### src/rtl/path_stack_replay.sv
// path_stack_replay
//   Path stack for a maze solver: the solver pushes each direction step it
//   takes and pops when it backtracks.  On a fresh run request the stored
//   path is replayed oldest-first, one move pulse every two cycles, and a
//   one-cycle replayDone pulse marks the end of the replay.
//
// Parameters
//   DEPTH  number of stored direction entries (power of two, 2..256)
//   DW     direction code width (00 up, 01 right, 10 down, 11 left)
//
// Ports
//   clk         clock, rising edge
//   rst         asynchronous active-high reset
//   push        store dirIn on top of the stack
//   pop         discard the top entry
//   dirIn       direction to push
//   run         replay request (needs a low cycle in IDLE to re-arm)
//   empStck     stack empty
//   full        stack holds DEPTH entries
//   busy        replay in progress; push/pop ignored while high
//   move        one-cycle pulse, dirOut valid in the same cycle
//   dirOut      replayed direction, holds its last value between moves
//   replayDone  one-cycle pulse at replay end
//   err         sticky overflow/underflow flag
//
// Build option
//   PATH_STACK_ERR_EN  when defined, err sets on push-when-full (push only)
//                      or pop-when-empty (pop only) and holds until reset;
//                      when undefined, err is tied low.

module path_stack_replay #(
  parameter int unsigned DEPTH = 256,
  parameter int unsigned DW    = 2
) (
  input  logic          clk,
  input  logic          rst,
  input  logic          push,
  input  logic          pop,
  input  logic [DW-1:0] dirIn,
  input  logic          run,
  output logic          empStck,
  output logic          full,
  output logic          busy,
  output logic          move,
  output logic [DW-1:0] dirOut,
  output logic          replayDone,
  output logic          err
);

  localparam int unsigned AW = (DEPTH > 1) ? $clog2(DEPTH) : 1;
  localparam logic [AW:0]   SP_ONE  = (AW+1)'(1);
  localparam logic [AW:0]   SP_FULL = (AW+1)'(DEPTH);
  localparam logic [AW-1:0] A_ONE   = AW'(1);

  typedef enum logic [1:0] {IDLE, EMIT, GAP, DONE} state_t;

  state_t        state_q;
  logic [AW:0]   sp_q, sp_d;
  logic [AW:0]   rd_ptr_q, rd_nxt;
  logic          armed_q;
  logic          move_q, done_q, busy_q;
  logic [DW-1:0] dir_q;
  logic [DW-1:0] mem_q [DEPTH];

  logic          stack_en;
  logic          wr_en;
  logic [AW-1:0] wr_addr;

  assign empStck    = (sp_q == '0);
  assign full       = (sp_q == SP_FULL);
  assign busy       = busy_q;
  assign move       = move_q;
  assign dirOut     = dir_q;
  assign replayDone = done_q;

  // The stack is only touched while the replay engine is idle.
  assign stack_en = (state_q == IDLE);
  assign rd_nxt   = rd_ptr_q + SP_ONE;

  always_comb begin
    sp_d    = sp_q;
    wr_en   = 1'b0;
    wr_addr = sp_q[AW-1:0];
    if (stack_en) begin
      if (push && pop) begin
        wr_en = 1'b1;
        if (empStck) begin
          sp_d = sp_q + SP_ONE;
        end else begin
          // Replace the top entry in place; depth is unchanged.
          wr_addr = sp_q[AW-1:0] - A_ONE;
        end
      end else if (push) begin
        if (!full) begin
          wr_en = 1'b1;
          sp_d  = sp_q + SP_ONE;
        end
      end else if (pop) begin
        if (!empStck) begin
          sp_d = sp_q - SP_ONE;
        end
      end
    end
  end

  // Storage has no reset: contents survive rst, only sp is cleared.
  always_ff @(posedge clk) begin
    if (wr_en) begin
      mem_q[wr_addr] <= dirIn;
    end
  end

  always_ff @(posedge clk or posedge rst) begin
    if (rst) begin
      sp_q <= '0;
    end else begin
      sp_q <= sp_d;
    end
  end

  // Replay FSM; move/dirOut/replayDone/busy are registered and loaded on
  // the transition into the state that presents them.
  always_ff @(posedge clk or posedge rst) begin
    if (rst) begin
      state_q  <= IDLE;
      rd_ptr_q <= '0;
      armed_q  <= 1'b0;
      move_q   <= 1'b0;
      done_q   <= 1'b0;
      busy_q   <= 1'b0;
      dir_q    <= '0;
    end else begin
      move_q <= 1'b0;
      done_q <= 1'b0;
      case (state_q)
        IDLE: begin
          if (!run) begin
            armed_q <= 1'b1;
          end else if (armed_q) begin
            armed_q  <= 1'b0;
            rd_ptr_q <= '0;
            busy_q   <= 1'b1;
            if (!empStck) begin
              state_q <= EMIT;
              move_q  <= 1'b1;
              dir_q   <= mem_q[0];
            end else begin
              state_q <= DONE;
              done_q  <= 1'b1;
            end
          end
        end
        EMIT: begin
          state_q <= GAP;
        end
        GAP: begin
          rd_ptr_q <= rd_nxt;
          if (rd_nxt == sp_q) begin
            state_q <= DONE;
            done_q  <= 1'b1;
          end else begin
            state_q <= EMIT;
            move_q  <= 1'b1;
            dir_q   <= mem_q[rd_nxt[AW-1:0]];
          end
        end
        DONE: begin
          state_q <= IDLE;
          busy_q  <= 1'b0;
        end
        default: begin
          state_q <= IDLE;
          busy_q  <= 1'b0;
        end
      endcase
    end
  end

`ifdef PATH_STACK_ERR_EN
  logic err_q;

  always_ff @(posedge clk or posedge rst) begin
    if (rst) begin
      err_q <= 1'b0;
    end else if (stack_en && ((push && !pop && full) || (pop && !push && empStck))) begin
      err_q <= 1'b1;
    end
  end

  assign err = err_q;
`else
  assign err = 1'b0;
`endif

endmodule
### config.mk
export PLATFORM = asap7
export DESIGN_NAME = path_stack_replay
export DESIGN_NICKNAME = d
export VERILOG_FILES = /design/src/rtl/path_stack_replay.sv
export SDC_FILE = /design/constraint.sdc
export NUM_CORES = 1
export LEC_CHECK = 0
export CAP_MARGIN = 15
export CORE_UTILIZATION = 35
export CORNER = WC
export DETAILED_ROUTE_END_ITERATION = 8
export DONT_BUFFER_PORTS = 1
export PLACE_DENSITY = 0.6
export SYNTH_ARGS = -nofsm -noshare
export SYNTH_HDL_FRONTEND = slang
export SYNTH_SLANG_ARGS = --single-unit
### constraint.sdc
# times in ps, capacitances in fF
create_clock -name clk -period 640 [get_ports clk]
set_input_delay 128 -clock clk [delete_from_list [all_inputs] [get_ports clk]]
set_output_delay 128 -clock clk [all_outputs]
set_load 1 [all_outputs]
**Word-level counts from Yosys, hierarchy flattened**

Memories as Yosys holds them, arrays and structs flattened.
Index checks and enable logic that the tools add are counted.

- Output and inout bits: 8
- Flip-flop bits (word level): 26
- RAM bits: 512
- Input port bits: 7
- Word-level logic and storage cells: 78
- Memories kept: 1

Memories:

| memory | depth | width | rd ports | clocked after Yosys merged registers in | write ports | line | text |
|---|---|---|---|---|---|---|---|
| mem_q | 256 | 2 | 2 | 0 | 1 | 63 | `logic [DW-1:0] mem_q [DEPTH];` |

- Reduce and logical (&&, ||, !) cells: 11
- Add/sub/neg operators: 4
- Equal/unequal tests: 12
- Mux-type cells: 42

Operator list:

| cell | count |
|---|---|
| 9-bit two-way mux | 8 |
| 8-bit two-way mux | 3 |
| 9-bit by 1-bit adder with 9-bit output, second input constant | 2 |
| 9-bit case mux with 2 select lines | 1 |
| 1-bit two-way mux | 17 |
| 2-bit two-way mux | 8 |
| 2-bit inequality test, second input constant | 5 |
| 5-bit AND reduction | 2 |
| 9-bit == test | 1 |
| 9-bit == test, second input constant | 1 |
| 9-bit logical NOT | 1 |
| 9-bit by 1-bit subtractor with 9-bit output, second input constant | 1 |
| 2-bit case mux with 4 select lines | 1 |
| 8-bit by 1-bit subtractor with 8-bit output, second input constant | 1 |
| 3-bit by 2-bit inequality test with 1-bit output, second input constant | 2 |
| 1-bit case mux with 2 select lines | 3 |
| 3-bit AND reduction | 2 |
| 2-bit == test, second input constant | 2 |
| 2-bit case mux with 2 select lines | 1 |
| 2-bit nonzero test | 2 |
| 3-bit nonzero test | 1 |
| 2-bit by 1-bit == test with 1-bit output, second input constant | 1 |
| 2-bit logical NOT | 1 |
| 2-bit AND reduction | 1 |
| 1-bit logical AND | 1 |

**Depth between registers and ports, before layout**

Gate-level depths: netlist (run 1).

- Word-level depth: 7
- Depth in mapped cells: 14
- Depth with buffers taken out: 11

**Least setup slack after synthesis (run 1)**

Ideal clock, no wire load.

- Path kind: register -> register
- Start: reg sp_q[2]
- End: mem mem_q[122][0]
- Cell stages (with the launch flop): 13
- Required time: 611.6 ps
- Buffers on the path: 1
- Period minus slack after synthesis: 680.9 ps
- Setup time: 28.4 ps
- Path slack: -40.9 ps
- Data arrival time: 652.4 ps
- Cells stage by stage: DFFASRHQNx1 -> AND5x2 -> NAND3x1 -> OR2x6 -> INVx5 -> OR4x1 -> XOR2x2 -> AND2x2 -> AND2x2 -> BUFx2 -> NAND2x1 -> NAND2x1 -> OA21x2

- Elaborated cells on any way between the ends: 12
- Those cells by class: 1 x add/sub; 1 x eq/ne; 9 x mux; 1 x reduce/logical

RTL lines:

| what | line | text |
|---|---|---|
| start: declaration | 58 | `logic [AW:0] sp_q, sp_d;` |
| start signal: assignment | 117 | `sp_q <= sp_d;` |
| 9-bit logical NOT | 69 | `assign empStck = (sp_q == '0);` |
| via empStck | 41 | `output logic empStck,` |
| 8-bit two-way mux | 87 | `if (empStck) begin` |
| 8-bit two-way mux | 85 | `if (push && pop) begin` |
| 8-bit two-way mux | 84 | `if (stack_en) begin` |
| end: declaration | 63 |  |

The timed path passes the listed nets, and every way through them passes these cells.

**Final worst setup path (run 1)**

- Start: reg rd_ptr_q[1]
- End: reg dir_q[0], in the netlist dirOut[0]

- Cells in the longest elaborated chain, start to end: 4
- Elaborated cells on any way between the ends: 7
- Those cells by class: 1 x add/sub; 2 x eq/ne; 2 x mux; 1 x reduce/logical; 1 x memory

Ends and longest elaborated chain:

| what | line | text |
|---|---|---|
| start: declaration | 59 | `logic [AW:0] rd_ptr_q, rd_nxt;` |
| start signal: assignment | 157 | `rd_ptr_q <= rd_nxt;` |
| 9-bit by 1-bit adder with 9-bit output * | 78 | `assign rd_nxt = rd_ptr_q + SP_ONE;` |
| memory 256 x 2 bit / 9-bit == test (equally long branches) | n/a |  |
| 2-bit two-way mux / 2-bit inequality test (equally long branches) | n/a |  |
| 2-bit case mux with 2 select lines / 5-bit AND reduction (equally long branches) | n/a |  |
| end signal: assignment | 146 | `dir_q <= mem_q[0];` |
| end signal: assignment | 164 | `dir_q <= mem_q[rd_nxt[AW-1:0]];` |
| end: declaration | 62 | `logic [DW-1:0] dir_q;` |

Mark *: on every way between the ends. The rest lies on a longest branch, timed or not. The select of a mux whose other input is x is not followed.
A chain may end at the register's enable or synchronous reset.

==> impl_metrics.yaml, run 1 <==
place:
  gp_congestion: 0.584
  place_area_um2: 391
  dpl.hpwl_um: 6230
  dp_cells: 3146
  portBuffers: 0
die:
  initial_core_util_pct: 35.2
  dieArea_um2: 1220
  fp.dieW_um: 34.9
  core_um2: 1070
  die_height_um: 34.9
  io-pin-count: 15
  num_rows: 121
run:
  cap_violations: 0
timing:
  rsz0062_at_grt: "yes"
  fin_crit_ps: 643
  hold_viol: 0
  worst_pin_slew_ps: 242
  drv_slew: 0
  slew_headroom_pct: 24.5
  finalClockSkew_ps: 23.5
  hold_ws_ps: 8.40
  setup_viol: 1
  setup_ws_ps: -2.54
  period_share_pct: 100
  fmax_mhz: 1560
  fin_tns_setup_ps: -2.54
clock_network:
  cts_tree: "done"
  cts_buffer_depth: 3
  clock-sinks: 538
  ctsRootBufferMaster: "BUFx8"
  htreeDepth: 1
  cts.clk_slew.worst_paths_ps: 34
  cts_made_buffers: 31
  worstSkewPairLatency_ps: 158
grt:
  grt_pass1_vias: 23100
  overflow: 0
  grtUsageTotal_pct: 8.94
  grt_pass1_wl_um: 13800
  grt_max_degree: 257
cells_and_area:
  final_util_pct: 38.2
  nets: 2905
  stdcell_count: 3223
  diodes: 0
  syn_to_final_growth_pct: 8.41
  fin_area_um2: 410
  n_fill_cell: 4829
  drive_gt1_share_pct: 36.1
synthesis:
  synth_area_um2: 378
  ys_ff_latch: 538
  ys_seq_area_share_pct: 42.1
  ys_async_sr_fraction_pct: 4.83
  synth-main-ff-cell: "DFFHQNx1"
  netlist_instances: 2837
  ys_top_cells_by_count: "DFFHQNx1 (512), NAND2x1 (478), OA21x2 (444), AO21x1 (316), NOR2x1 (231)"
  synth_top_area_share_pct: 39.5
  yosysUniqueCellTypes: 43
  yosys.area.top_type: "DFFHQNx1"
  syn_area_per_cell_um2: 0.133
  yosysWarnings: 1
  synthTopCellsByArea: "DFFHQNx1 (39%), OA21x2 (12%), NAND2x1 (11%), AO21x1 (7.3%), NOR2x1 (5.3%)"
  synth.most_common_cell: "DFFHQNx1"
detailed_routing:
  drtIter0Drc: 511
  top_layer: "M5"
  routed-wl-m3_um: 4710
  avgViaCountPerCell: 8.21
  drc: 0
  wl_um: 9500
  wl_m2_um: 3900
  drt_first_pass_iters: 4
  wl_per_cell_um: 2.95
  route.vias.total: 26500
  ant_nets: 0
  routed-wl-m4_um: 772
critical_path:
  critical_path.max_fanout: 19
  end_kind: "flop"
  setup.worst_path.start_class: "flop"
  critPathArrivalTime_ps: 757
  critical_path_class: "reg -> reg"
  required_ps: 754
outcome:
  status: "finished with violations"
  violations: "setup timing"
power:
  peakVddDrop_uv: 2820
  p_leak_nw: 5540
  p_per_area_nw_per_um2: 7030
hold_path:
  min_path_type: "in -> async"
==> critical path: stages, from the launching register on <==
cell	delay, ps
DFFASRHQNx1	109
BUFx6f	52
BUFx4f	48
OR2x2	42
AO32x1	45
AO21x1	37
AO22x1	41
OA33x2	63
AO21x1	45
AO31x2	35
OA221x2	56
OAI22x1	21
==> per-stage QoR <==
stage,setup WS (ps),power [W]
final,-2.54,0.00288
after detailed placement,-5.20,0.00226
after CTS,0.351,0.00284
after floorplan,-0.596,0.00208
after global placement,-1.22,0.00226
after global routing,-16.3,0.00296
==> per-layer routing <==
| layer | track usage [%] | vias up |
|---|---|---|
| M1 | - | 9877 |
| M2 | 22.4 | 15200 |
| M3 | 18.6 | 1302 |
| M4 | 1.37 | 90 |
| M5 | 0.926 | 0 |
| M6 | 0 | 0 |
| M7 | 0 | - |
==> logic make-up after synthesis <==
logic type | after synthesis | synth area share (%)
AO/OA/AOI/OAI | 970 | 27.0
XOR/XNOR | 38 | 1.62
buffers and inverters | 220 | 4.16
flip-flops | 538 | 42.1
other | 2 | 0.0231
AND/OR/NAND/NOR | 1069 | 25.1
==> registers in the layout, indices dropped and copies added (netlist names) <==
register / flops
busy: 1
state_q: 2
sp_q: 9
replayDone: 1
mem_q: 512
rd_ptr_q: 9
dirOut: 2
armed_q: 1
move: 1
==> power breakdown <==
group | leakage [nW] | total, W | switching [W] | internal, W
combinational | 3510 | 0.00112 | 0.000505 | 0.000614
sequential | 1760 | 0.00116 | 0.000102 | 0.00106
clock | 269 | 0.000595 | 0.000279 | 0.000316
total | 5540 | 0.00288 | 0.000886 | 0.00199
==> final timing paths <==
| check | from | to | slack (ps) | cells after the start |
|---|---|---|---|---|
| setup / recovery | rd_ptr_q[1]$_DFFE_PP0P_ | dirOut[0]$_DFFE_PP0P_ | -3 | 11 |
| hold / removal | rst | move$_DFF_PP0_ | 8 | 2 |
| setup reg to reg | rd_ptr_q[1]$_DFFE_PP0P_ | dirOut[0]$_DFFE_PP0P_ | -3 | 11 |
| hold reg to reg | mem_q[148][1]$_DFFE_PP_ | mem_q[148][1]$_DFFE_PP_ | 96 | 2 |
| max in group asynchronous | rst | dirOut[1]$_DFFE_PP0P_ | 471 | 3 |
| min in group clk | run | armed_q$_DFFE_PP0P_ | 19 | 3 |
==> placed cells by master (no fill, tap or decap), types with 30 or more instances in the layout <==
cell type | Yosys | layout
AND3x1 | 42 | 41
AND2x2 | 146 | 140
DFFHQNx1 | 512 | 512
NOR2x1 | 231 | 230
AO22x1 | 36 | 35
BUFx6f | 4 | 57
OA21x2 | 444 | 444
OR3x1 | 61 | 61
INVx1 | 33 | 32
AO32x1 | 48 | 48
AO21x1 | 316 | 315
AO221x1 | 37 | 37
BUFx2 | 160 | 90
XNOR2x2 | 30 | 30
NAND2x1 | 478 | 468
OR2x2 | 81 | 81
==> cell type report <==
| class | instances | area [um^2] | share of cell area [%] |
|---|---|---|---|
| tie | 27 | 1.18 | 0.288 |
| timing repair buffer | 189 | 21.9 | 5.34 |
| inverter | 34 | 1.57 | 0.384 |
| tap | 303 | 8.84 | 2.16 |
| clock inverter | 8 | 0.685 | 0.167 |
| multi-input combinational | 2077 | 204 | 49.9 |
| sequential | 538 | 159 | 38.8 |
| clock buffer | 47 | 12.1 | 2.96 |
==> timing repair <==
action	in CTS	in global routing
pin swaps	0	3
endpoints found under the setup margin	25	159
hold buffers	2	3
cloned	0	2
setup buffers	1	10
resized for setup	6	50
endpoints found under the hold margin	14	76
No activity file was read; power rests on OpenSTA's default activity.
==> run 2: changes to the inputs <==
--- a/config.mk
+++ b/config.mk
@@ -6,11 +6,11 @@
 export NUM_CORES = 1
 export LEC_CHECK = 0
 export CAP_MARGIN = 15
-export CORE_UTILIZATION = 35
+export CORE_UTILIZATION = 57
 export CORNER = WC
 export DETAILED_ROUTE_END_ITERATION = 8
 export DONT_BUFFER_PORTS = 1
-export PLACE_DENSITY = 0.6
+export PLACE_DENSITY = 0.85
 export SYNTH_ARGS = -nofsm -noshare
 export SYNTH_HDL_FRONTEND = slang
 export SYNTH_SLANG_ARGS = --single-unit
==> impl_metrics.yaml, run 2 (synthesized netlist as in run 1, its figures left out) <==
cells_and_area:
  layout_commonest_cell: "DFFHQNx1"
  regMostFlops: "mem_q"
  fin_area_um2: 405
  n_fill_cell: 2992
  final_util_pct: 61.5
  largest_reg_flops: 512
  syn_to_final_growth_pct: 7.21
  drive_gt1_share_pct: 36.5
  nets: 2906
  seqCellArea_um2: 159
  multi_input_area_um2: 206
  final_cell_mix: "DFFHQNx1 (512), NAND2x1 (459), OA21x2 (444)"
  diodes: 0
  reg_top3: "mem_q x512, rd_ptr_q x9, sp_q x9"
  stdcell_count: 3159
timing:
  hold_ws_ps: -0.267
  slew_headroom_pct: -23.2
  period_share_pct: 102
  hold_viol: 2
  setup_viol: 2
  fin_tns_setup_ps: -29.5
  fin_crit_ps: 656
  rsz0062_at_grt: "yes"
  setup_ws_ps: -15.9
  worst_pin_slew_ps: 394
  drv_slew: 105
  finalClockSkew_ps: 17.7
  fmax_mhz: 1520
clock_network:
  worstSkewPairLatency_ps: 147
  cts_tree: "done"
  cts.clk_slew.worst_paths_ps: 25
  cts_buffer_depth: 3
  cts_made_buffers: 29
  clock-sinks: 538
  htreeDepth: 1
  ctsRootBufferMaster: "BUFx8"
detailed_routing:
  routed-wl-m3_um: 4530
  wl_per_cell_um: 2.84
  route.vias.total: 26900
  drt_first_pass_iters: 6
  wl_um: 8960
  ant_nets: 0
  avgViaCountPerCell: 8.52
  routed-wl-m4_um: 1310
  drc: 0
  wl_m2_um: 2900
  drtIter0Drc: 736
power:
  p_leak_nw: 5470
  peakVddDrop_uv: 3350
  p_per_area_nw_per_um2: 7010
die:
  dieArea_um2: 770
  initial_core_util_pct: 57.3
  num_rows: 95
  fp.dieW_um: 27.8
  io-pin-count: 15
  core_um2: 659
  die_height_um: 27.8
outcome:
  violations: "hold timing, slew limit, setup timing"
  status: "finished with violations"
place:
  place_area_um2: 389
  portBuffers: 0
  pre_cts_slack_ps: -11.2
  dp_cells: 3088
  dpl.hpwl_um: 5750
  gp_congestion: 0.613
critical_path:
  critPathArrivalTime_ps: 764
  critical_path.max_fanout: 8
  end_kind: "flop"
  required_ps: 748
  critical_path_class: "reg -> reg"
  setup.worst_path.start_class: "flop"
grt:
  grtUsageTotal_pct: 13.5
  overflow: 0
  grt_pass1_wl_um: 13300
  grt_pass1_vias: 24400
  grt_max_degree: 257
run:
  cap_violations: 0
hold_path:
  min_path_type: "in -> reg"
## run 2: cell count changes in the layout (fill, tap and decap cells not counted), moves of 2 or more
| cell | delta |
|---|---|
| BUFx6f | -15 |
| NOR2x1 | -2 |
| AND2x4 | +6 |
| BUFx4f | -4 |
| BUFx3 | +21 |
| NAND2x2 | +9 |
| BUFx24 | -3 |
| NOR2x2 | +2 |
| AND2x2 | -5 |
| BUFx2 | +13 |
| NAND2x1 | -9 |
| BUFx12f | -7 |
| INVx3 | -4 |
## run 2: timing repair
| item | CTS | global route |
|---|---|---|
| pin swaps | 2 | 10 |
| resized for setup | 11 | 47 |
| endpoints found under the setup margin | 91 | 192 |
| cloned | 0 | 2 |
| hold endpoints to repair | 4 | 0 |
| hold buffers | 2 | 0 |
| setup buffers | 4 | 10 |
## run 2: final cells by class
cell class | instances | share of cell area [%]
repair buffers | 191 | 4.63
tie cells | 27 | 0.291
clock inverters | 4 | 0.0863
multi-input cells | 2078 | 50.7
inverters | 34 | 0.388
well taps | 238 | 1.71
clock buffers | 49 | 2.93
flip-flops and latches | 538 | 39.3
## run 2: worst paths after layout
check,from,to,slack (ps),cells after the start
setup / recovery,rd_ptr_q[1]$_DFFE_PP0P_,dirOut[1]$_DFFE_PP0P_,-16,10
hold / removal,dirIn[1],mem_q[230][1]$_DFFE_PP_,-0.3,1
setup reg to reg,rd_ptr_q[1]$_DFFE_PP0P_,dirOut[1]$_DFFE_PP0P_,-16,10
hold reg to reg,mem_q[2][1]$_DFFE_PP_,mem_q[2][1]$_DFFE_PP_,96,2
max in group asynchronous,rst,rd_ptr_q[3]$_DFFE_PP0P_,564,2
min in group asynchronous,rst,busy$_DFFE_PP0P_,21,2
## run 2: through the flow
step | power (W) | hold WS (ps)
after floorplan | 0.00208 | 79.3
after global routing | 0.00290 | -3.97
final | 0.00284 | -0.267
after CTS | 0.00280 | 0.0186
after global placement | 0.00223 | 94.8
after detailed placement | 0.00224 | 95.2
## run 2: power breakdown
part | total [W] | switching, W | internal, W
clock | 0.000571 | 0.000267 | 0.000304
combinational | 0.00110 | 0.000496 | 0.000601
sequential | 0.00117 | 0.000105 | 0.00106
## run 2: metal layers
layer / GRT usage, % / vias up / part of all wire, %
M7: 0 / - / 0
M4: 2.54 / 191 / 15
M6: 0 / 0 / 0
M1: - / 9881 / -
M5: 2.04 / 2 / 2.3
M2: 31.5 / 14700 / 32
M3: 29.1 / 2169 / 51
## run 2: worst max-delay path, cell delays in order, from the launching register on
cell and delay [ps]:
DFFASRHQNx1 106, BUFx6f 47, OR4x1 72, OR2x2 51, XOR2x2 49, XNOR2x1 33
OR5x1 61, OR4x1 62, OA211x2 84, NOR2x1 21, AO21x1 26
==> run 3: changes to the inputs <==
--- a/config.mk
+++ b/config.mk
@@ -11,6 +11,7 @@
 export DETAILED_ROUTE_END_ITERATION = 8
 export DONT_BUFFER_PORTS = 1
 export PLACE_DENSITY = 0.85
+export SKIP_LAST_GASP = 1
 export SYNTH_ARGS = -nofsm -noshare
 export SYNTH_HDL_FRONTEND = slang
 export SYNTH_SLANG_ARGS = --single-unit
==> impl_metrics.yaml, run 3 (synthesized netlist as in run 1, its figures left out) <==
outcome:
  status: "finished with violations"
  violations: "hold timing, slew limit, setup timing"
clock_network:
  cts_buffer_depth: 3
  clock-sinks: 538
  cts.clk_slew.worst_paths_ps: 26
  worstSkewPairLatency_ps: 148
  htreeDepth: 1
  cts_tree: "done"
  cts_made_buffers: 29
  ctsRootBufferMaster: "BUFx8"
timing:
  fmax_mhz: 1520
  rsz0062_at_grt: "yes"
  setup_ws_ps: -18.3
  hold_viol: 4
  slew_headroom_pct: -30.0
  fin_crit_ps: 658
  drv_slew: 177
  period_share_pct: 103
  worst_pin_slew_ps: 416
  setup_viol: 2
  finalClockSkew_ps: 18.4
  fin_tns_setup_ps: -34.5
  hold_ws_ps: -2.34
detailed_routing:
  drc: 0
  routed-wl-m4_um: 1320
  ant_nets: 0
  wl_um: 8960
  wl_m2_um: 2900
  avgViaCountPerCell: 8.53
  route.vias.total: 26900
  drt_first_pass_iters: 7
  wl_per_cell_um: 2.84
  drtIter0Drc: 690
  routed-wl-m3_um: 4530
critical_path:
  critical_path.max_fanout: 8
  required_ps: 745
  setup.worst_path.start_class: "flop"
  end_kind: "flop"
  crit_path_top_delay_cell: "DFFASRHQNx1"
  critical_path_class: "reg -> reg"
  r2r_slack_ps: -18
  crit_path_frequent_cell: "OR4x1"
  critPathArrivalTime_ps: 764
  crit_chain: "BUFx6f > OR4x1 > OR2x2 > XOR2x2 > XNOR2x1 > OR5x1 > OR4x1 > OA211x2 > NOR2x1 > AO21x1"
  max_stage_delay_ps: 106
place:
  pre_cts_slack_ps: -11.2
  portBuffers: 0
  dpl.hpwl_um: 5750
  place_area_um2: 389
  gp_congestion: 0.613
die:
  dieArea_um2: 770
  fp.dieW_um: 27.8
  initial_core_util_pct: 57.3
  core_um2: 659
  num_rows: 95
  die_height_um: 27.8
  io-pin-count: 15
cells_and_area:
  diodes: 0
  seqCellArea_um2: 159
  largest_reg_flops: 512
  drive_gt1_share_pct: 36.5
  layout_commonest_cell: "DFFHQNx1"
  fin_area_um2: 405
  nets: 2906
  n_fill_cell: 2992
  final_util_pct: 61.5
  multi_input_area_um2: 206
  final_cell_mix: "DFFHQNx1 (512), NAND2x1 (459), OA21x2 (444)"
  syn_to_final_growth_pct: 7.21
  reg_top3: "mem_q x512, rd_ptr_q x9, sp_q x9"
  regMostFlops: "mem_q"
grt:
  grt_pass1_vias: 24400
  grt_pass1_wl_um: 13300
  overflow: 0
  grtUsageTotal_pct: 13.5
  grt_max_degree: 257
run:
  cap_violations: 0
power:
  p_leak_nw: 5470
  p_per_area_nw_per_um2: 7010
  peakVddDrop_uv: 3350
hold_path:
  min_path_type: "in -> reg"
run 3: cell counts in the layout (fill, tap and decap cells not counted):
No cell type changed its count.
run 3: power by group:
part           internal, W  switching [W]  total (W)  leakage [nW]
registers          0.00106       0.000105    0.00117          1760
logic             0.000601       0.000496    0.00110          3450
clock network     0.000304       0.000267   0.000571           256
run 3: final timing paths:
kind                                         start                 endpoint  depth (start not counted)
min in group asynchronous                      rst      armed_q$_DFFE_PP0P_                          2
max                        rd_ptr_q[1]$_DFFE_PP0P_    dirOut[1]$_DFFE_PP0P_                         10
max in group asynchronous                      rst    dirOut[0]$_DFFE_PP0P_                          2
min reg2reg                  mem_q[2][1]$_DFFE_PP_    mem_q[2][1]$_DFFE_PP_                          2
min                                       dirIn[1]  mem_q[226][1]$_DFFE_PP_                          1
max reg2reg                rd_ptr_q[1]$_DFFE_PP0P_    dirOut[1]$_DFFE_PP0P_                         10
run 3: area by class of cell:
class	count	share of cell area, %
flip-flops and latches	538	39.3
clock buffers	49	2.93
well taps	238	1.71
multi-input cells	2078	50.7
tie cells	27	0.291
repair buffers	191	4.63
clock inverters	4	0.0863
inverters	34	0.388
run 3: metrics by stage:
step | power (W) | cells
floorplan | 0.00208 | 2862
global placement | 0.00223 | 3088
detailed placement | 0.00224 | 3088
CTS | 0.00280 | 3147
global route | 0.00290 | 3159
finish | 0.00284 | 3159
run 3: worst max-delay path: cells and delay by family, from the launching register on:
family          cells  cell delay, ps
flops               1             106
compound gates      2             110
buf+inv             1              47
xor+xnor            2              83
simple gates        5             268
run 3: layer usage:
| metal | part of all wire [%] | global-route usage [%] | up-vias |
|---|---|---|---|
| M2 | 32 | 31.5 | 14700 |
| M7 | 0 | 0 | - |
| M6 | 0.045 | 0 | 0 |
| M4 | 15 | 2.54 | 198 |
| M1 | - | - | 9881 |
| M5 | 2.3 | 2.04 | 6 |
| M3 | 51 | 29.1 | 2180 |
run 3: timing repair:
item                       4_1_cts  5_1_grt
setup buffers                    4       10
hold endpoints to repair         4        0
gates cloned                     0        2
pin swaps                        2        7
hold buffers                     2        0
setup endpoints to repair       91      192
gates resized for setup         11       47
